<file path="src/rtl/hazard_unit_p_if.sv">
// Pipeline-side bundle for the hazard unit: stage register fields in,
// stall/flush/forward controls and multiply scoreboard status out.
interface hazard_unit_p_if #(
  parameter int RA_W  = 5,
  parameter int CNT_W = 16
);
  logic            id_valid;
  logic [RA_W-1:0] id_rs, id_rt, id_rd;
  logic            id_use_rs, id_use_rt, id_reg_write, id_branch, id_mul, branch_taken;
  logic [RA_W-1:0] ex_rs, ex_rt, ex_rd;
  logic            ex_reg_write, ex_mem2reg;
  logic            mem_reg_write, mem_mem2reg;
  logic [RA_W-1:0] mem_rd;
  logic            wb_reg_write;
  logic [RA_W-1:0] wb_rd;

  logic             stall, flush_d, flush_e, fwd_a_d, fwd_b_d;
  logic [1:0]       fwd_a_e, fwd_b_e;
  logic             mul_busy, mul_done;
  logic [RA_W-1:0]  mul_rd;
  logic [CNT_W-1:0] stall_cnt;

  modport master (
    output id_valid, id_rs, id_rt, id_rd, id_use_rs, id_use_rt, id_reg_write,
           id_branch, id_mul, branch_taken, ex_rs, ex_rt, ex_rd, ex_reg_write,
           ex_mem2reg, mem_reg_write, mem_mem2reg, mem_rd, wb_reg_write, wb_rd,
    input  stall, flush_d, flush_e, fwd_a_d, fwd_b_d, fwd_a_e, fwd_b_e,
           mul_busy, mul_done, mul_rd, stall_cnt
  );

  modport slave (
    input  id_valid, id_rs, id_rt, id_rd, id_use_rs, id_use_rt, id_reg_write,
           id_branch, id_mul, branch_taken, ex_rs, ex_rt, ex_rd, ex_reg_write,
           ex_mem2reg, mem_reg_write, mem_mem2reg, mem_rd, wb_reg_write, wb_rd,
    output stall, flush_d, flush_e, fwd_a_d, fwd_b_d, fwd_a_e, fwd_b_e,
           mul_busy, mul_done, mul_rd, stall_cnt
  );
endinterface

</file>
<file path="src/rtl/hazard_unit_p.sv">
// Hazard unit for the 5-stage MIPS pipeline: load-use / branch RAW stalls,
// ID and EX forwarding selects, one-deep multiply scoreboard, stall counter.
module hazard_unit_p #(
  parameter int RA_W    = 5,
  parameter int MUL_LAT = 4,
  parameter int CNT_W   = 16
) (
  input logic           clk,
  input logic           rst,
  hazard_unit_p_if.slave hz
);
  localparam int CW = (MUL_LAT > 2) ? $clog2(MUL_LAT) : 1;

  typedef enum logic {IDLE, BUSY} st_e;

  st_e              state_q;
  logic [CW-1:0]    cnt_q;
  logic [RA_W-1:0]  mul_rd_q;
  logic [CNT_W-1:0] stall_cnt_q, stall_cnt_d;

  logic rs_v, rt_v, ex_hit, mem_hit, mul_hit, busy;
  logic load_use, br_raw, sb_hit, stall_raw;

  function automatic logic m(input logic [RA_W-1:0] x, input logic [RA_W-1:0] y);
    return (x == y) && (x != '0);
  endfunction

  function automatic logic [1:0] fwd_e(input logic [RA_W-1:0] src, input logic mem_w,
                                       input logic [RA_W-1:0] mem_r, input logic wb_w,
                                       input logic [RA_W-1:0] wb_r);
    if (mem_w && m(mem_r, src)) return 2'b10;
    if (wb_w && m(wb_r, src))   return 2'b01;
    return 2'b00;
  endfunction

  assign rs_v    = hz.id_valid && hz.id_use_rs;
  assign rt_v    = hz.id_valid && hz.id_use_rt;
  assign ex_hit  = (rs_v && m(hz.ex_rd, hz.id_rs))  || (rt_v && m(hz.ex_rd, hz.id_rt));
  assign mem_hit = (rs_v && m(hz.mem_rd, hz.id_rs)) || (rt_v && m(hz.mem_rd, hz.id_rt));
  assign mul_hit = (rs_v && m(mul_rd_q, hz.id_rs))  || (rt_v && m(mul_rd_q, hz.id_rt));
  assign busy    = (state_q == BUSY);

  assign load_use  = hz.ex_mem2reg && ex_hit;
  assign br_raw    = hz.id_valid && hz.id_branch &&
                     ((hz.ex_reg_write && ex_hit) || (hz.mem_mem2reg && mem_hit));
  // RAW on the pending result, WAW on its destination, and the single multiplier itself
  assign sb_hit    = busy && (mul_hit ||
                              (hz.id_valid && hz.id_reg_write && m(mul_rd_q, hz.id_rd)) ||
                              (hz.id_valid && hz.id_mul));
  assign stall_raw = load_use || br_raw || sb_hit;

  assign stall_cnt_d = (stall_raw && stall_cnt_q != '1) ? stall_cnt_q + CNT_W'(1) : stall_cnt_q;

  always_comb begin
    hz.stall    = stall_raw;
    hz.flush_e  = stall_raw;
    hz.flush_d  = hz.id_branch && hz.branch_taken && !stall_raw;
    hz.fwd_a_d  = rs_v && hz.mem_reg_write && !hz.mem_mem2reg && m(hz.mem_rd, hz.id_rs);
    hz.fwd_b_d  = rt_v && hz.mem_reg_write && !hz.mem_mem2reg && m(hz.mem_rd, hz.id_rt);
    hz.fwd_a_e  = fwd_e(hz.ex_rs, hz.mem_reg_write, hz.mem_rd, hz.wb_reg_write, hz.wb_rd);
    hz.fwd_b_e  = fwd_e(hz.ex_rt, hz.mem_reg_write, hz.mem_rd, hz.wb_reg_write, hz.wb_rd);
    hz.mul_done = busy && (cnt_q == '0);
    if (rst) begin
      hz.stall    = 1'b0;
      hz.flush_d  = 1'b1;
      hz.flush_e  = 1'b1;
      hz.fwd_a_d  = 1'b0;
      hz.fwd_b_d  = 1'b0;
      hz.fwd_a_e  = 2'b00;
      hz.fwd_b_e  = 2'b00;
      hz.mul_done = 1'b0;
    end
  end

  assign hz.mul_busy  = busy;
  assign hz.mul_rd    = mul_rd_q;
  assign hz.stall_cnt = stall_cnt_q;

  always_ff @(posedge clk) begin
    if (rst) begin
      state_q     <= IDLE;
      cnt_q       <= '0;
      mul_rd_q    <= '0;
      stall_cnt_q <= '0;
    end else begin
      stall_cnt_q <= stall_cnt_d;
      case (state_q)
        IDLE: if (hz.id_valid && hz.id_mul && !stall_raw) begin
          state_q  <= BUSY;
          cnt_q    <= CW'(MUL_LAT - 1);
          mul_rd_q <= hz.id_rd;
        end
        BUSY: if (cnt_q == '0) state_q <= IDLE;
              else             cnt_q   <= cnt_q - CW'(1);
        default: state_q <= IDLE;
      endcase
    end
  end
endmodule

</file>
<file path="src/flat_wrapper.sv">
// flat-port wrapper written by rule: the top's interface ports become plain ports
module hazard_unit_p_flat 
#(
  parameter int RA_W    = 5,
  parameter int MUL_LAT = 4,
  parameter int CNT_W   = 16
)
  (clk, rst, hz_id_valid, hz_id_rs, hz_id_rt, hz_id_rd, hz_id_use_rs, hz_id_use_rt, hz_id_reg_write, hz_id_branch, hz_id_mul, hz_branch_taken, hz_ex_rs, hz_ex_rt, hz_ex_rd, hz_ex_reg_write, hz_ex_mem2reg, hz_mem_reg_write, hz_mem_mem2reg, hz_mem_rd, hz_wb_reg_write, hz_wb_rd, hz_stall, hz_flush_d, hz_flush_e, hz_fwd_a_d, hz_fwd_b_d, hz_fwd_a_e, hz_fwd_b_e, hz_mul_busy, hz_mul_done, hz_mul_rd, hz_stall_cnt);
  hazard_unit_p_if #(.RA_W(RA_W), .CNT_W(CNT_W)) hz_i ();
  input logic clk;
  input logic rst;
  input wire logic [$bits(hz_i.id_valid)-1:0] hz_id_valid;
  input wire logic [$bits(hz_i.id_rs)-1:0] hz_id_rs;
  input wire logic [$bits(hz_i.id_rt)-1:0] hz_id_rt;
  input wire logic [$bits(hz_i.id_rd)-1:0] hz_id_rd;
  input wire logic [$bits(hz_i.id_use_rs)-1:0] hz_id_use_rs;
  input wire logic [$bits(hz_i.id_use_rt)-1:0] hz_id_use_rt;
  input wire logic [$bits(hz_i.id_reg_write)-1:0] hz_id_reg_write;
  input wire logic [$bits(hz_i.id_branch)-1:0] hz_id_branch;
  input wire logic [$bits(hz_i.id_mul)-1:0] hz_id_mul;
  input wire logic [$bits(hz_i.branch_taken)-1:0] hz_branch_taken;
  input wire logic [$bits(hz_i.ex_rs)-1:0] hz_ex_rs;
  input wire logic [$bits(hz_i.ex_rt)-1:0] hz_ex_rt;
  input wire logic [$bits(hz_i.ex_rd)-1:0] hz_ex_rd;
  input wire logic [$bits(hz_i.ex_reg_write)-1:0] hz_ex_reg_write;
  input wire logic [$bits(hz_i.ex_mem2reg)-1:0] hz_ex_mem2reg;
  input wire logic [$bits(hz_i.mem_reg_write)-1:0] hz_mem_reg_write;
  input wire logic [$bits(hz_i.mem_mem2reg)-1:0] hz_mem_mem2reg;
  input wire logic [$bits(hz_i.mem_rd)-1:0] hz_mem_rd;
  input wire logic [$bits(hz_i.wb_reg_write)-1:0] hz_wb_reg_write;
  input wire logic [$bits(hz_i.wb_rd)-1:0] hz_wb_rd;
  output wire logic [$bits(hz_i.stall)-1:0] hz_stall;
  output wire logic [$bits(hz_i.flush_d)-1:0] hz_flush_d;
  output wire logic [$bits(hz_i.flush_e)-1:0] hz_flush_e;
  output wire logic [$bits(hz_i.fwd_a_d)-1:0] hz_fwd_a_d;
  output wire logic [$bits(hz_i.fwd_b_d)-1:0] hz_fwd_b_d;
  output wire logic [$bits(hz_i.fwd_a_e)-1:0] hz_fwd_a_e;
  output wire logic [$bits(hz_i.fwd_b_e)-1:0] hz_fwd_b_e;
  output wire logic [$bits(hz_i.mul_busy)-1:0] hz_mul_busy;
  output wire logic [$bits(hz_i.mul_done)-1:0] hz_mul_done;
  output wire logic [$bits(hz_i.mul_rd)-1:0] hz_mul_rd;
  output wire logic [$bits(hz_i.stall_cnt)-1:0] hz_stall_cnt;
  assign hz_i.id_valid = hz_id_valid;
  assign hz_i.id_rs = hz_id_rs;
  assign hz_i.id_rt = hz_id_rt;
  assign hz_i.id_rd = hz_id_rd;
  assign hz_i.id_use_rs = hz_id_use_rs;
  assign hz_i.id_use_rt = hz_id_use_rt;
  assign hz_i.id_reg_write = hz_id_reg_write;
  assign hz_i.id_branch = hz_id_branch;
  assign hz_i.id_mul = hz_id_mul;
  assign hz_i.branch_taken = hz_branch_taken;
  assign hz_i.ex_rs = hz_ex_rs;
  assign hz_i.ex_rt = hz_ex_rt;
  assign hz_i.ex_rd = hz_ex_rd;
  assign hz_i.ex_reg_write = hz_ex_reg_write;
  assign hz_i.ex_mem2reg = hz_ex_mem2reg;
  assign hz_i.mem_reg_write = hz_mem_reg_write;
  assign hz_i.mem_mem2reg = hz_mem_mem2reg;
  assign hz_i.mem_rd = hz_mem_rd;
  assign hz_i.wb_reg_write = hz_wb_reg_write;
  assign hz_i.wb_rd = hz_wb_rd;
  assign hz_stall = hz_i.stall;
  assign hz_flush_d = hz_i.flush_d;
  assign hz_flush_e = hz_i.flush_e;
  assign hz_fwd_a_d = hz_i.fwd_a_d;
  assign hz_fwd_b_d = hz_i.fwd_b_d;
  assign hz_fwd_a_e = hz_i.fwd_a_e;
  assign hz_fwd_b_e = hz_i.fwd_b_e;
  assign hz_mul_busy = hz_i.mul_busy;
  assign hz_mul_done = hz_i.mul_done;
  assign hz_mul_rd = hz_i.mul_rd;
  assign hz_stall_cnt = hz_i.stall_cnt;
  hazard_unit_p #(.RA_W(RA_W), .MUL_LAT(MUL_LAT), .CNT_W(CNT_W)) u_core (.clk(clk), .rst(rst), .hz(hz_i));
endmodule
</file>
<file path="config.mk">
export PLATFORM = asap7
export DESIGN_NAME = hazard_unit_p_flat
export DESIGN_NICKNAME = d
export VERILOG_FILES = /design/src/rtl/hazard_unit_p_if.sv /design/src/rtl/hazard_unit_p.sv /design/src/flat_wrapper.sv
export SDC_FILE = /design/constraint.sdc
export NUM_CORES = 1
export LEC_CHECK = 0
export BUFFER_PORTS_ARGS = -buffer_cell BUFx4_ASAP7_75t_R
export CORE_UTILIZATION = 42
export CORNER = TC
export CTS_CLUSTER_DIAMETER = 25
export DETAILED_ROUTE_END_ITERATION = 7
export PLACE_DENSITY = 0.72
export SLEW_MARGIN = 20
export SYNTH_ARGS = -nofsm -noshare
export SYNTH_HDL_FRONTEND = slang
export SYNTH_SLANG_ARGS = --single-unit
</file>
<file path="constraint.sdc">
# times in ps, capacitances in fF
create_clock -name clk -period 310 [get_ports clk]
set_input_delay 62 -clock clk [delete_from_list [all_inputs] [get_ports clk]]
set_output_delay 62 -clock clk [all_outputs]
set_load 5 [all_outputs]
</file>
Word-level counts from Yosys, hierarchy flattened
Index checks and enable logic that the tools add are counted.

word-level totals
  bits in registers = 24
  output and inout bits = 32
  word-level logic and storage cells = 109
  input port bits = 54

operators by class
  bitwise logic cells = 1
  mux-type cells = 28
  reductions and logical operators = 60
  eq/ne operators = 14
  $add $sub $neg = 2

operator list
  kind                     number
  $eq A5 B5 Y1             11
  $logic_and A1 B1 Y1      43
  $mux W2                  12
  $reduce_bool A5 Y1       4
  $add A16 B1 Y16 const B  1
  $ne A16 B16 Y1 const B   1
  $mux W1                  14
  $logic_or A1 B1 Y1       8
  $pmux W2 S2              1
  $reduce_and A2 Y1        2
  $logic_not A1 Y1         2
  $logic_not A2 Y1         1
  $ne A2 B1 Y1 const B     1
  $ne A2 B2 Y1 const B     1
  $pmux W1 S2              1
  $sub A2 B1 Y2 const B    1
  $not A1 Y1               1

Depth between registers and ports, before layout
Gate-level depths: netlist (run 1).

  depth after elaboration = 13
  mapped depth = 10

Worst setup path before layout (run 1)
Ideal clock, no wire load.

  path kind = reg2reg
  from = register u_core.stall_cnt_q[1] (netlist: u_core.hz.stall_cnt[1])
  to = register u_core.stall_cnt_q[10] (netlist: u_core.hz.stall_cnt[10])
  clock period less this slack = 344.1 ps
  path slack = -34.1 ps
  arrival time = 323.9 ps
  cell stages (with the launch flop) = 10
  buffers on the path = 2
  data required time = 289.9 ps
  library setup time = 20.1 ps
  cell sequence = DFFHQNx1 NOR3x2 AND5x2 NAND2x1 OR4x1 OA33x2 BUFx6f BUFx12f NAND3x2 AND3x2

on the way
  longest elaborated chain between the ends = 2
  elaborated cells between the ends (all ways) = 3
  classes of those cells = add/sub (1); eq/ne (1); reduce/logical (1)

ends and longest elaborated chain
  item                                                                     RTL line             RTL
  start, declared                                                          hazard_unit_p.sv:19  logic [CNT_W-1:0] stall_cnt_q, stall_cnt_d;
  start signal, assigned                                                   hazard_unit_p.sv:86  stall_cnt_q <= stall_cnt_d;
  parallel branches: the longest is 2 deep, another holds $add A16 B1 Y16  n/a

Parallel ways; which one is timed is not known.
A chain may end at the register's enable or synchronous reset.

Worst setup path after layout (run 1)
  from = register u_core.mul_rd_q[0] (netlist: u_core.hz.mul_rd[0])
  to = output hz_stall

on the way
  longest elaborated chain between the ends = 9
  elaborated cells between the ends (all ways) = 16
  classes of those cells = eq/ne (3); mux (1); reduce/logical (12)

ends and longest elaborated chain
  item                                                       RTL line             RTL
  start, declared                                            hazard_unit_p.sv:18  logic [RA_W-1:0] mul_rd_q;
  start signal, assigned                                     hazard_unit_p.sv:91  mul_rd_q <= hz.id_rd;
  $eq A5 B5 Y1 / $reduce_bool A5 Y1 (equally long branches)  hazard_unit_p.sv:25  return (x == y) && (x != '0);
  $logic_and A1 B1 Y1                                        hazard_unit_p.sv:25
  $logic_and A1 B1 Y1                                        hazard_unit_p.sv:40  assign mul_hit = (rs_v && m(mul_rd_q, hz.id_rs)) || (rt_v && m(mul_rd_q, hz.id_rt));
  $logic_or A1 B1 Y1                                         hazard_unit_p.sv:40
  $logic_or A1 B1 Y1 *                                       hazard_unit_p.sv:47  assign sb_hit = busy && (mul_hit ||
  $logic_or A1 B1 Y1 *                                       hazard_unit_p.sv:48  (hz.id_valid && hz.id_reg_write && m(mul_rd_q, hz.id_rd)) ||
  $logic_and A1 B1 Y1 *                                      hazard_unit_p.sv:47
  $logic_or A1 B1 Y1 *                                       hazard_unit_p.sv:50  assign stall_raw = load_use || br_raw || sb_hit;
  $mux W1 *                                                  hazard_unit_p.sv:63  if (rst) begin
  end, declared                                              flat_wrapper.sv:32   output wire logic [$bits(hz_i.stall)-1:0] hz_stall;

Mark *: on every way between the ends. The rest lies on a longest branch, timed or not.

==> summary.md, run 1 <==
| Metric | Value |
|---|---|
| Outcome | `complete, but fails checks` |
| Failing checks | `setup timing` |
| Core Region | `around 72 µm²` |
| Sequential area share after synthesis | `between 20% and 30%` |
| RD Place Congestion | `approximately 0.54` |
| Crit Path Category | `flip-flop to output port` |
| Hold_ws | `roughly 54 ps` |
| Placed cell area | `approximately 45 µm²` |
| Fin crit share | `129%` |
| Die Ht | `between 10 and 15 µm` |
| Register area | `between 7 and 8 µm²` |
| Setup-failing EPs final | `23` |
| CTS tree | `built` |
| Root buffer cell | `BUFx2` |
| CP startpoint kind | `flip-flop` |
| Mean routed wirelength per cell | `roughly 1.7 µm` |
| Fmax | `around 2500 MHz` |
| Critical Path End | `hz_stall` |
| FF-to-FF path depth | `9` |
| Clk_skew | `between 6 and 7 ps` |
| Avg Cell Area, Syn | `~0.13 µm²` |
| # H-tree levels | `1` |
| Worst r2r dst | `u_core.hz.stall_cnt[10]$_SDFFE_PP0P_` |
| Area delta synth->final | `49.3%` |
| Num CTS Buffers | `3` |
| Slew at the pin with the worst max-slew slack | `60.6 ps` |
| Final hold violation count | `0` |
| Worst skew pair latency | `around 52 ps` |
| R2r setup slk | `-40 ps` |
| Worst Setup SP | `u_core.hz.mul_rd[0]$_SDFFE_PP0P_` |
| Hold buffer count at cts | `0` |
| Vias | `around 2600` |
| Post-Syn Instances | `about 250` |
| Ranking of synthesized cells by area | `DFFHQNx1 (22%), XOR2x2 (14%), XNOR2x2 (11%), NAND2x1 (4.7%), INVx1 (4.2%)` |
| Ratio of cells with drive above 1 in the final layout | `a little over three fifths` |
| First-pass GRT wire length | `1210 µm` |
| P per Cell Area | `~5100 nW/µm²` |
| Clock tree buffer depth | `2` |
| I/O Buffers | `85` |
| Commonest non-fill, non-tap cells in the layout | `BUFx4 (73), BUFx3 (36), INVx1 (30)` |
| IO Pins | `86` |
| CP required | `around 250 ps` |
| Yosys top cell area share | `approximately 22%` |
| Gr ovfl total | `0` |
| Synth cell types | `36` |
| Post-layout util | `65.2%` |
| DRC viols | `0` |
| CP endpoint kind | `output port` |
| Initial Util | `roughly 44%` |
| Detailed Place HPWL | `~630 µm` |
| Final WS setup | `-89.3 ps` |
| FF-to-FF Start | `u_core.hz.mul_rd[0]$_SDFFE_PP0P_` |
| Multi-input gate area | `between 20 and 25 µm²` |
| CTS sink cnt | `24` |
| Synth Warn # | `1` |
| Max FO, Critical Path | `4` |
| Max rail drop VDD | `roughly 1.5 mV` |
| First-pass DRT Iterations | `4` |
| Syn Nets | `300` |
| Ant. Diodes | `0` |
| Max-slew headroom | `81.0%` |
| Die area | `113 µm²` |
| Synth area leader | `DFFHQNx1` |
| Largest net degree at the start of global routing | `21` |
| FF+latch count, synth | `24` |
| Min Clock Period, post-route | `between 300 and 400 ps` |
| Pins Over Slew Limit | `0` |
| Nets | `about 430` |
| Hold crit path type | `flip-flop to flip-flop` |
| Max-Cap Viols | `0` |
| Die X | `approximately 11 µm` |
| DRT iter0 DRCs | `16` |
| FP Rows | `31` |
| Clk pin slew, worst setup/hold paths | `between 40 and 50 ps` |
| Detail Route Antenna Nets | `0` |
| Post-Syn Area | `around 31 µm²` |
| Routed WL | `approximately 760 µm` |
| Leakage | `48.1 nW` |
| Vias per cell | `6.12` |
| Post-route cell area | `between 40 and 50 µm²` |
| Fillers | `~380` |
| Worst Path Arrival | `337 ps` |
| Unrepaired setup endpoints after global routing | `yes` |
| Most common cell after layout, fill and taps aside | `BUFx4` |
| Global Route Usage Sum | `about 8%` |
| Vias in the first global route | `2664` |
report_power, final:
part | total [mW] | internal, mW | switching (mW)
Clock | 0.0407 | 0.0115 | 0.0293
Sequential | 0.0981 | 0.0941 | 0.00404
Combinational | 0.101 | 0.0638 | 0.0375
final cells by class:
| cell class | count | area share [%] |
|---|---|---|
| Tap cell | 62 | 3.86 |
| Timing Repair Buffer | 128 | 28.8 |
| Sequential cell | 24 | 15.0 |
| Clock inverter | 1 | 0.156 |
| Clock buffer | 3 | 0.467 |
| Inverter | 34 | 3.30 |
| Multi-Input combinational cell | 180 | 48.4 |
Yosys cell counts, drive strengths merged:
library cell	n
AND2	3
AND3	17
AND4	12
AND5	5
AO21	14
AO22	1
AO221	4
AO31	1
AO32	1
AOI21	6
AOI221	1
BUF	8
DFFHQN	24
INV	34
NAND2	17
NAND3	1
NOR2	13
NOR3	2
OA21	3
OA211	8
OA33	1
OAI21	1
OR2	5
OR3	4
OR4	7
OR5	3
XNOR2	22
XOR2	28
critical path, cell delays in order, from the launching register on:
cell and delay (ps):
DFFHQNx2 81, BUFx6f 27, XNOR2x2 28, NOR2x1 8
AO22x1 27, OA211x2 38, NOR3x2 21, BUFx6f 22
NOR2x2 9, BUFx6f 23
through the flow:
step	total power, mW	setup TNS (ps)	setup WS, ps	std cells
global placement	0.198	-1193	-62.7	424
finish	0.240	-877	-89.3	432
global route	0.246	-1022	-95.8	432
floorplan	0.158	-389	-29.6	246
detailed placement	0.198	-1243	-67.6	424
CTS	0.239	-810	-86.5	432
worst min path at each step:
stage | slack (ps) | endpoint | cells after the start | start
floorplan | 54 | u_core.hz.stall_cnt[9]$_SDFFE_PP0P_ | 1 | u_core.hz.stall_cnt[9]$_SDFFE_PP0P_
global placement | 56 | u_core.hz.stall_cnt[9]$_SDFFE_PP0P_ | 1 | u_core.hz.stall_cnt[9]$_SDFFE_PP0P_
detailed placement | 57 | u_core.hz.stall_cnt[9]$_SDFFE_PP0P_ | 1 | u_core.hz.stall_cnt[9]$_SDFFE_PP0P_
CTS | 55 | u_core.hz.stall_cnt[9]$_SDFFE_PP0P_ | 1 | u_core.hz.stall_cnt[9]$_SDFFE_PP0P_
global route | 59 | u_core.hz.stall_cnt[9]$_SDFFE_PP0P_ | 1 | u_core.hz.stall_cnt[9]$_SDFFE_PP0P_
finish | 54 | u_core.hz.stall_cnt[9]$_SDFFE_PP0P_ | 1 | u_core.hz.stall_cnt[9]$_SDFFE_PP0P_
kinds of logic after synthesis:
kind of cell / share of synthesized area (%)
flops: 22.3
compound gates: 15.0
simple gates: 28.9
xor+xnor: 25.6
buf+inv: 8.27
what timing repair did:
item | 4_1_cts | 5_1_grt
hold endpoints to repair | 0 | 0
gates cloned | 2 | 0
setup endpoints to repair | 29 | 27
resized for setup | 30 | 10
pin swaps | 25 | 11
setup buffers | 3 | 0
per-layer routing:
layer	global-route usage [%]	up-vias	wire length [µm]
M4	4.18	39	87
M1	-	1092	-
M5	2.44	0	31
M3	15.9	156	356
M7	0	-	0
M2	17.4	1358	279
M6	0	0	0
state kept, by name (all words and copies together), names as in the netlist:
signal and flops:
u_core.cnt_q 2, u_core.hz.stall_cnt 16, u_core.hz.mul_busy 1, u_core.hz.mul_rd 5
No activity file was read; power rests on OpenSTA's default activity.
==> inputs of run 2 (changes only) <==
CORE_UTILIZATION = 30   (was 42)
PLACE_DENSITY = 0.55   (was 0.72)
==> run 2 against run 1 <==
The flow still finishes with violations (setup timing); maximum frequency shrank 0.26%; global-route usage shrank 1.7 points; register-to-register slack gained 2 ps; clock skew shrank 0.79 ps; largest cell class unchanged; largest power group unchanged; highest routed layer unchanged.
==> summary.md, run 2 (same netlist as run 1, synthesis figures left out) <==
| Metric | Value |
|---|---|
| Outcome | `complete, but fails checks (unchanged)` |
| Failing checks | `setup timing (unchanged)` |
| M2 WL | `300 µm (was 279 µm)` |
| Unrepaired setup endpoints after global routing | `yes (unchanged)` |
| Clock power share | `17.6% (was 17.0%)` |
| Worst r2r dst | `u_core.hz.stall_cnt[10]$_SDFFE_PP0P_ (unchanged)` |
| Hold path start | `u_core.hz.stall_cnt[9]$_SDFFE_PP0P_ (unchanged)` |
| Post-layout util | `46.2% (was 65.2%)` |
| DRT iter0 DRCs | `41 (was 16)` |
| Clk pin slew, worst setup/hold paths | `47 ps (was 46 ps)` |
| Power Total | `0.240 mW (about the same)` |
| Fillers | `532 (was 376)` |
| Slowest CP cell | `DFFHQNx2 (unchanged)` |
| Placed cell area | `45.1 µm² (was 44.6 µm²)` |
| Commonest non-fill, non-tap cells in the layout | `BUFx4 (73), BUFx3 (36), INVx1 (30) (unchanged)` |
| Int Pwr | `0.168 mW (was 0.169 mW)` |
| CP endpoint kind | `output port (unchanged)` |
| Vias | `2634 (was 2645)` |
| Detail Route M4 WL | `94 µm (was 87 µm)` |
| Max FO, Critical Path | `5 (was 4)` |
| Worst hold endpoint | `u_core.hz.stall_cnt[9]$_SDFFE_PP0P_ (unchanged)` |
| Final hold violation count | `0 (unchanged)` |
| Worst skew pair latency | `53 ps (was 52 ps)` |
| Setup-failing EPs final | `23 (unchanged)` |
| Die area | `149 µm² (was 113 µm²)` |
| Root buffer cell | `BUFx2 (unchanged)` |
| Detail Route Antenna Nets | `0 (unchanged)` |
| Fin crit share | `129% (about the same)` |
| Vias per cell | `5.95 (was 6.12)` |
| Nets | `424 (was 425)` |
| Leakage | `47.7 nW (was 48.1 nW)` |
| # H-tree levels | `1 (unchanged)` |
| DP Worst Slack | `-68.5 ps (was -67.6 ps)` |
| Max-slew headroom | `80.4% (was 81.0%)` |
| WHS Path Cells | `1 (unchanged)` |
| First-pass DRT Iterations | `4 (unchanged)` |
| Most Frequent Cell on Critical Path | `BUFx6f (unchanged)` |
| Worst Path Arrival | `338 ps (was 337 ps)` |
| Hold_ws | `56.1 ps (was 54.3 ps)` |
| CTS tree | `built (unchanged)` |
| WL M3 | `374 µm (was 356 µm)` |
| Sequential power share | `40.7% (was 40.9%)` |
| Area delta synth->final | `49.5% (was 49.3%)` |
| Max stage delay on crit path | `79 ps (was 81 ps)` |
| Core Region | `101 µm² (was 71.9 µm²)` |
| Die X | `12.2 µm (was 10.6 µm)` |
| Worst-path cell chain | `BUFx3, XNOR2x2, NOR2x1, AO22x1, OA211x2, NOR3x2, BUFx6f, NOR2x2, BUFx6f (was BUFx6f, XNOR2x2, NOR2x1, AO22x1, OA211x2, NOR3x2, BUFx6f, NOR2x2, BUFx6f)` |
| R2r setup slk | `-37 ps (was -40 ps)` |
| Max-Cap Viols | `0 (unchanged)` |
| P per Cell Area | `5120 nW/µm² (was 5130 nW/µm²)` |
| Slew at the pin with the worst max-slew slack | `62.9 ps (was 60.6 ps)` |
| Pins Over Slew Limit | `0 (unchanged)` |
| Largest net degree at the start of global routing | `21 (unchanged)` |
| Net Sw Frac | `29.9% (was 29.5%)` |
| Ant. Diodes | `0 (unchanged)` |
| Clock tree buffer depth | `2 (unchanged)` |
| FF-to-FF path depth | `9 (unchanged)` |
| Hold crit path type | `flip-flop to flip-flop (unchanged)` |
| First-pass GRT wire length | `1270 µm (was 1210 µm)` |
| Fmax | `2500 MHz (about the same)` |
| Final WS setup | `-90.3 ps (was -89.3 ps)` |
| I/O Buffers | `85 (unchanged)` |
| Max rail drop VDD | `2.32 mV (was 1.50 mV)` |
| Global Route Usage Sum | `6.52% (was 8.20%)` |
| Min Clock Period, post-route | `400 ps (was 399 ps)` |
| Routed WL | `800 µm (was 755 µm)` |
| CP startpoint kind | `flip-flop (unchanged)` |
| Die Ht | `12.2 µm (was 10.6 µm)` |
| Gr ovfl total | `0 (unchanged)` |
| Largest register FFs | `16 (unchanged)` |
| Vias in the first global route | `2705 (was 2664)` |
| Clk_skew | `5.89 ps (was 6.68 ps)` |
| Crit Path Category | `flip-flop to output port (unchanged)` |
| Detailed Place HPWL | `687 µm (was 634 µm)` |
| Ratio of cells with drive above 1 in the final layout | `62.1% (was 63.2%)` |
| FP Rows | `37 (was 31)` |
| CTS sink cnt | `24 (unchanged)` |
| Most common cell after layout, fill and taps aside | `BUFx4 (unchanged)` |
| RD Place Congestion | `0.529 (was 0.541)` |
| Mean routed wirelength per cell | `1.81 µm (was 1.75 µm)` |
| CP required | `248 ps (about the same)` |
| Post-route cell area | `46.9 µm² (was 46.8 µm²)` |
| Initial Util | `30.9% (was 43.7%)` |
| Switching power | `0.0717 mW (was 0.0708 mW)` |
| IO Pins | `86 (unchanged)` |
| Combinational share of power | `41.7% (was 42.2%)` |
| FF-to-FF Start | `u_core.hz.mul_rd[0]$_SDFFE_PP0P_ (unchanged)` |
| Num CTS Buffers | `3 (unchanged)` |
| DRC viols | `0 (unchanged)` |
==> run 2: changes by cell type in the layout (fill, tap and decap cells not counted), sizes merged <==
cell | previous run | this run
BUF | 131 | 130
==> run 2: metal layers <==
| metal | share of wire [%] | global-route usage, % |
|---|---|---|
| M4 | 12 | 3.74 |
| M6 | 0 | 0 |
| M7 | 0 | 0 |
| M2 | 38 | 13.5 |
| M3 | 47 | 12.7 |
| M5 | 3.8 | 1.96 |
==> run 2: how the worst max path moves through the flow <==
stage / startpoint / end / slack, ps
global placement: hz_mem_rd[4] / hz_stall / -66
CTS: u_core.hz.mul_rd[0]$_SDFFE_PP0P_ / hz_stall / -90
detailed placement: hz_mem_rd[4] / hz_stall / -68
floorplan: u_core.hz.stall_cnt[0]$_SDFFE_PP0P_ / u_core.hz.stall_cnt[8]$_SDFFE_PP0P_ / -30
global route: u_core.hz.mul_rd[0]$_SDFFE_PP0P_ / hz_stall / -100
finish: u_core.hz.mul_rd[0]$_SDFFE_PP0P_ / hz_stall / -90
==> run 2: what timing repair did <==
| item | CTS | global route |
|---|---|---|
| gates resized for setup | 28 | 6 |
| hold buffers | 0 | 0 |
| setup buffers | 2 | 0 |
| cloned | 2 | 0 |
| endpoints found under the setup margin | 30 | 28 |
| pin swaps | 18 | 12 |
==> run 2: area by class of cell <==
class                      instances  area [µm²]  share of cell area, %
clock inverter                     1      0.0729                  0.155
multi-input combinational        180        22.6                   48.1
timing repair buffer             127        13.3                   28.4
clock buffer                       3       0.219                  0.466
inverter                          34        1.55                   3.29
tap                               74        2.16                   4.60
sequential                        24        7.01                   15.0
==> run 2: worst max-delay path: cells and delay by family (launching register included) <==
family                 cells  cell delay [ps]
AO/OA/AOI/OAI              2               65
XOR/XNOR                   1               29
buffers and inverters      3               73
flip-flops                 1               79
AND/OR/NAND/NOR            3               39
==> run 2: power groups by stage <==
stage / Combinational, mW / Clock (mW) / Sequential (mW)
final: 0.100 / 0.0421 / 0.0976
after global routing: 0.104 / 0.0459 / 0.0979
after global placement: 0.0965 / 0 / 0.102
after detailed placement: 0.0969 / 0 / 0.102
after floorplan: 0.0571 / 0 / 0.101
after CTS: 0.0997 / 0.0429 / 0.0976
==> run 2: per-stage QoR <==
stage                     std cells  setup TNS [ps]
after floorplan                 246            -389
after global placement          436           -1259
after detailed placement        436           -1283
after CTS                       443            -737
after global routing            443            -914
final                           443            -753
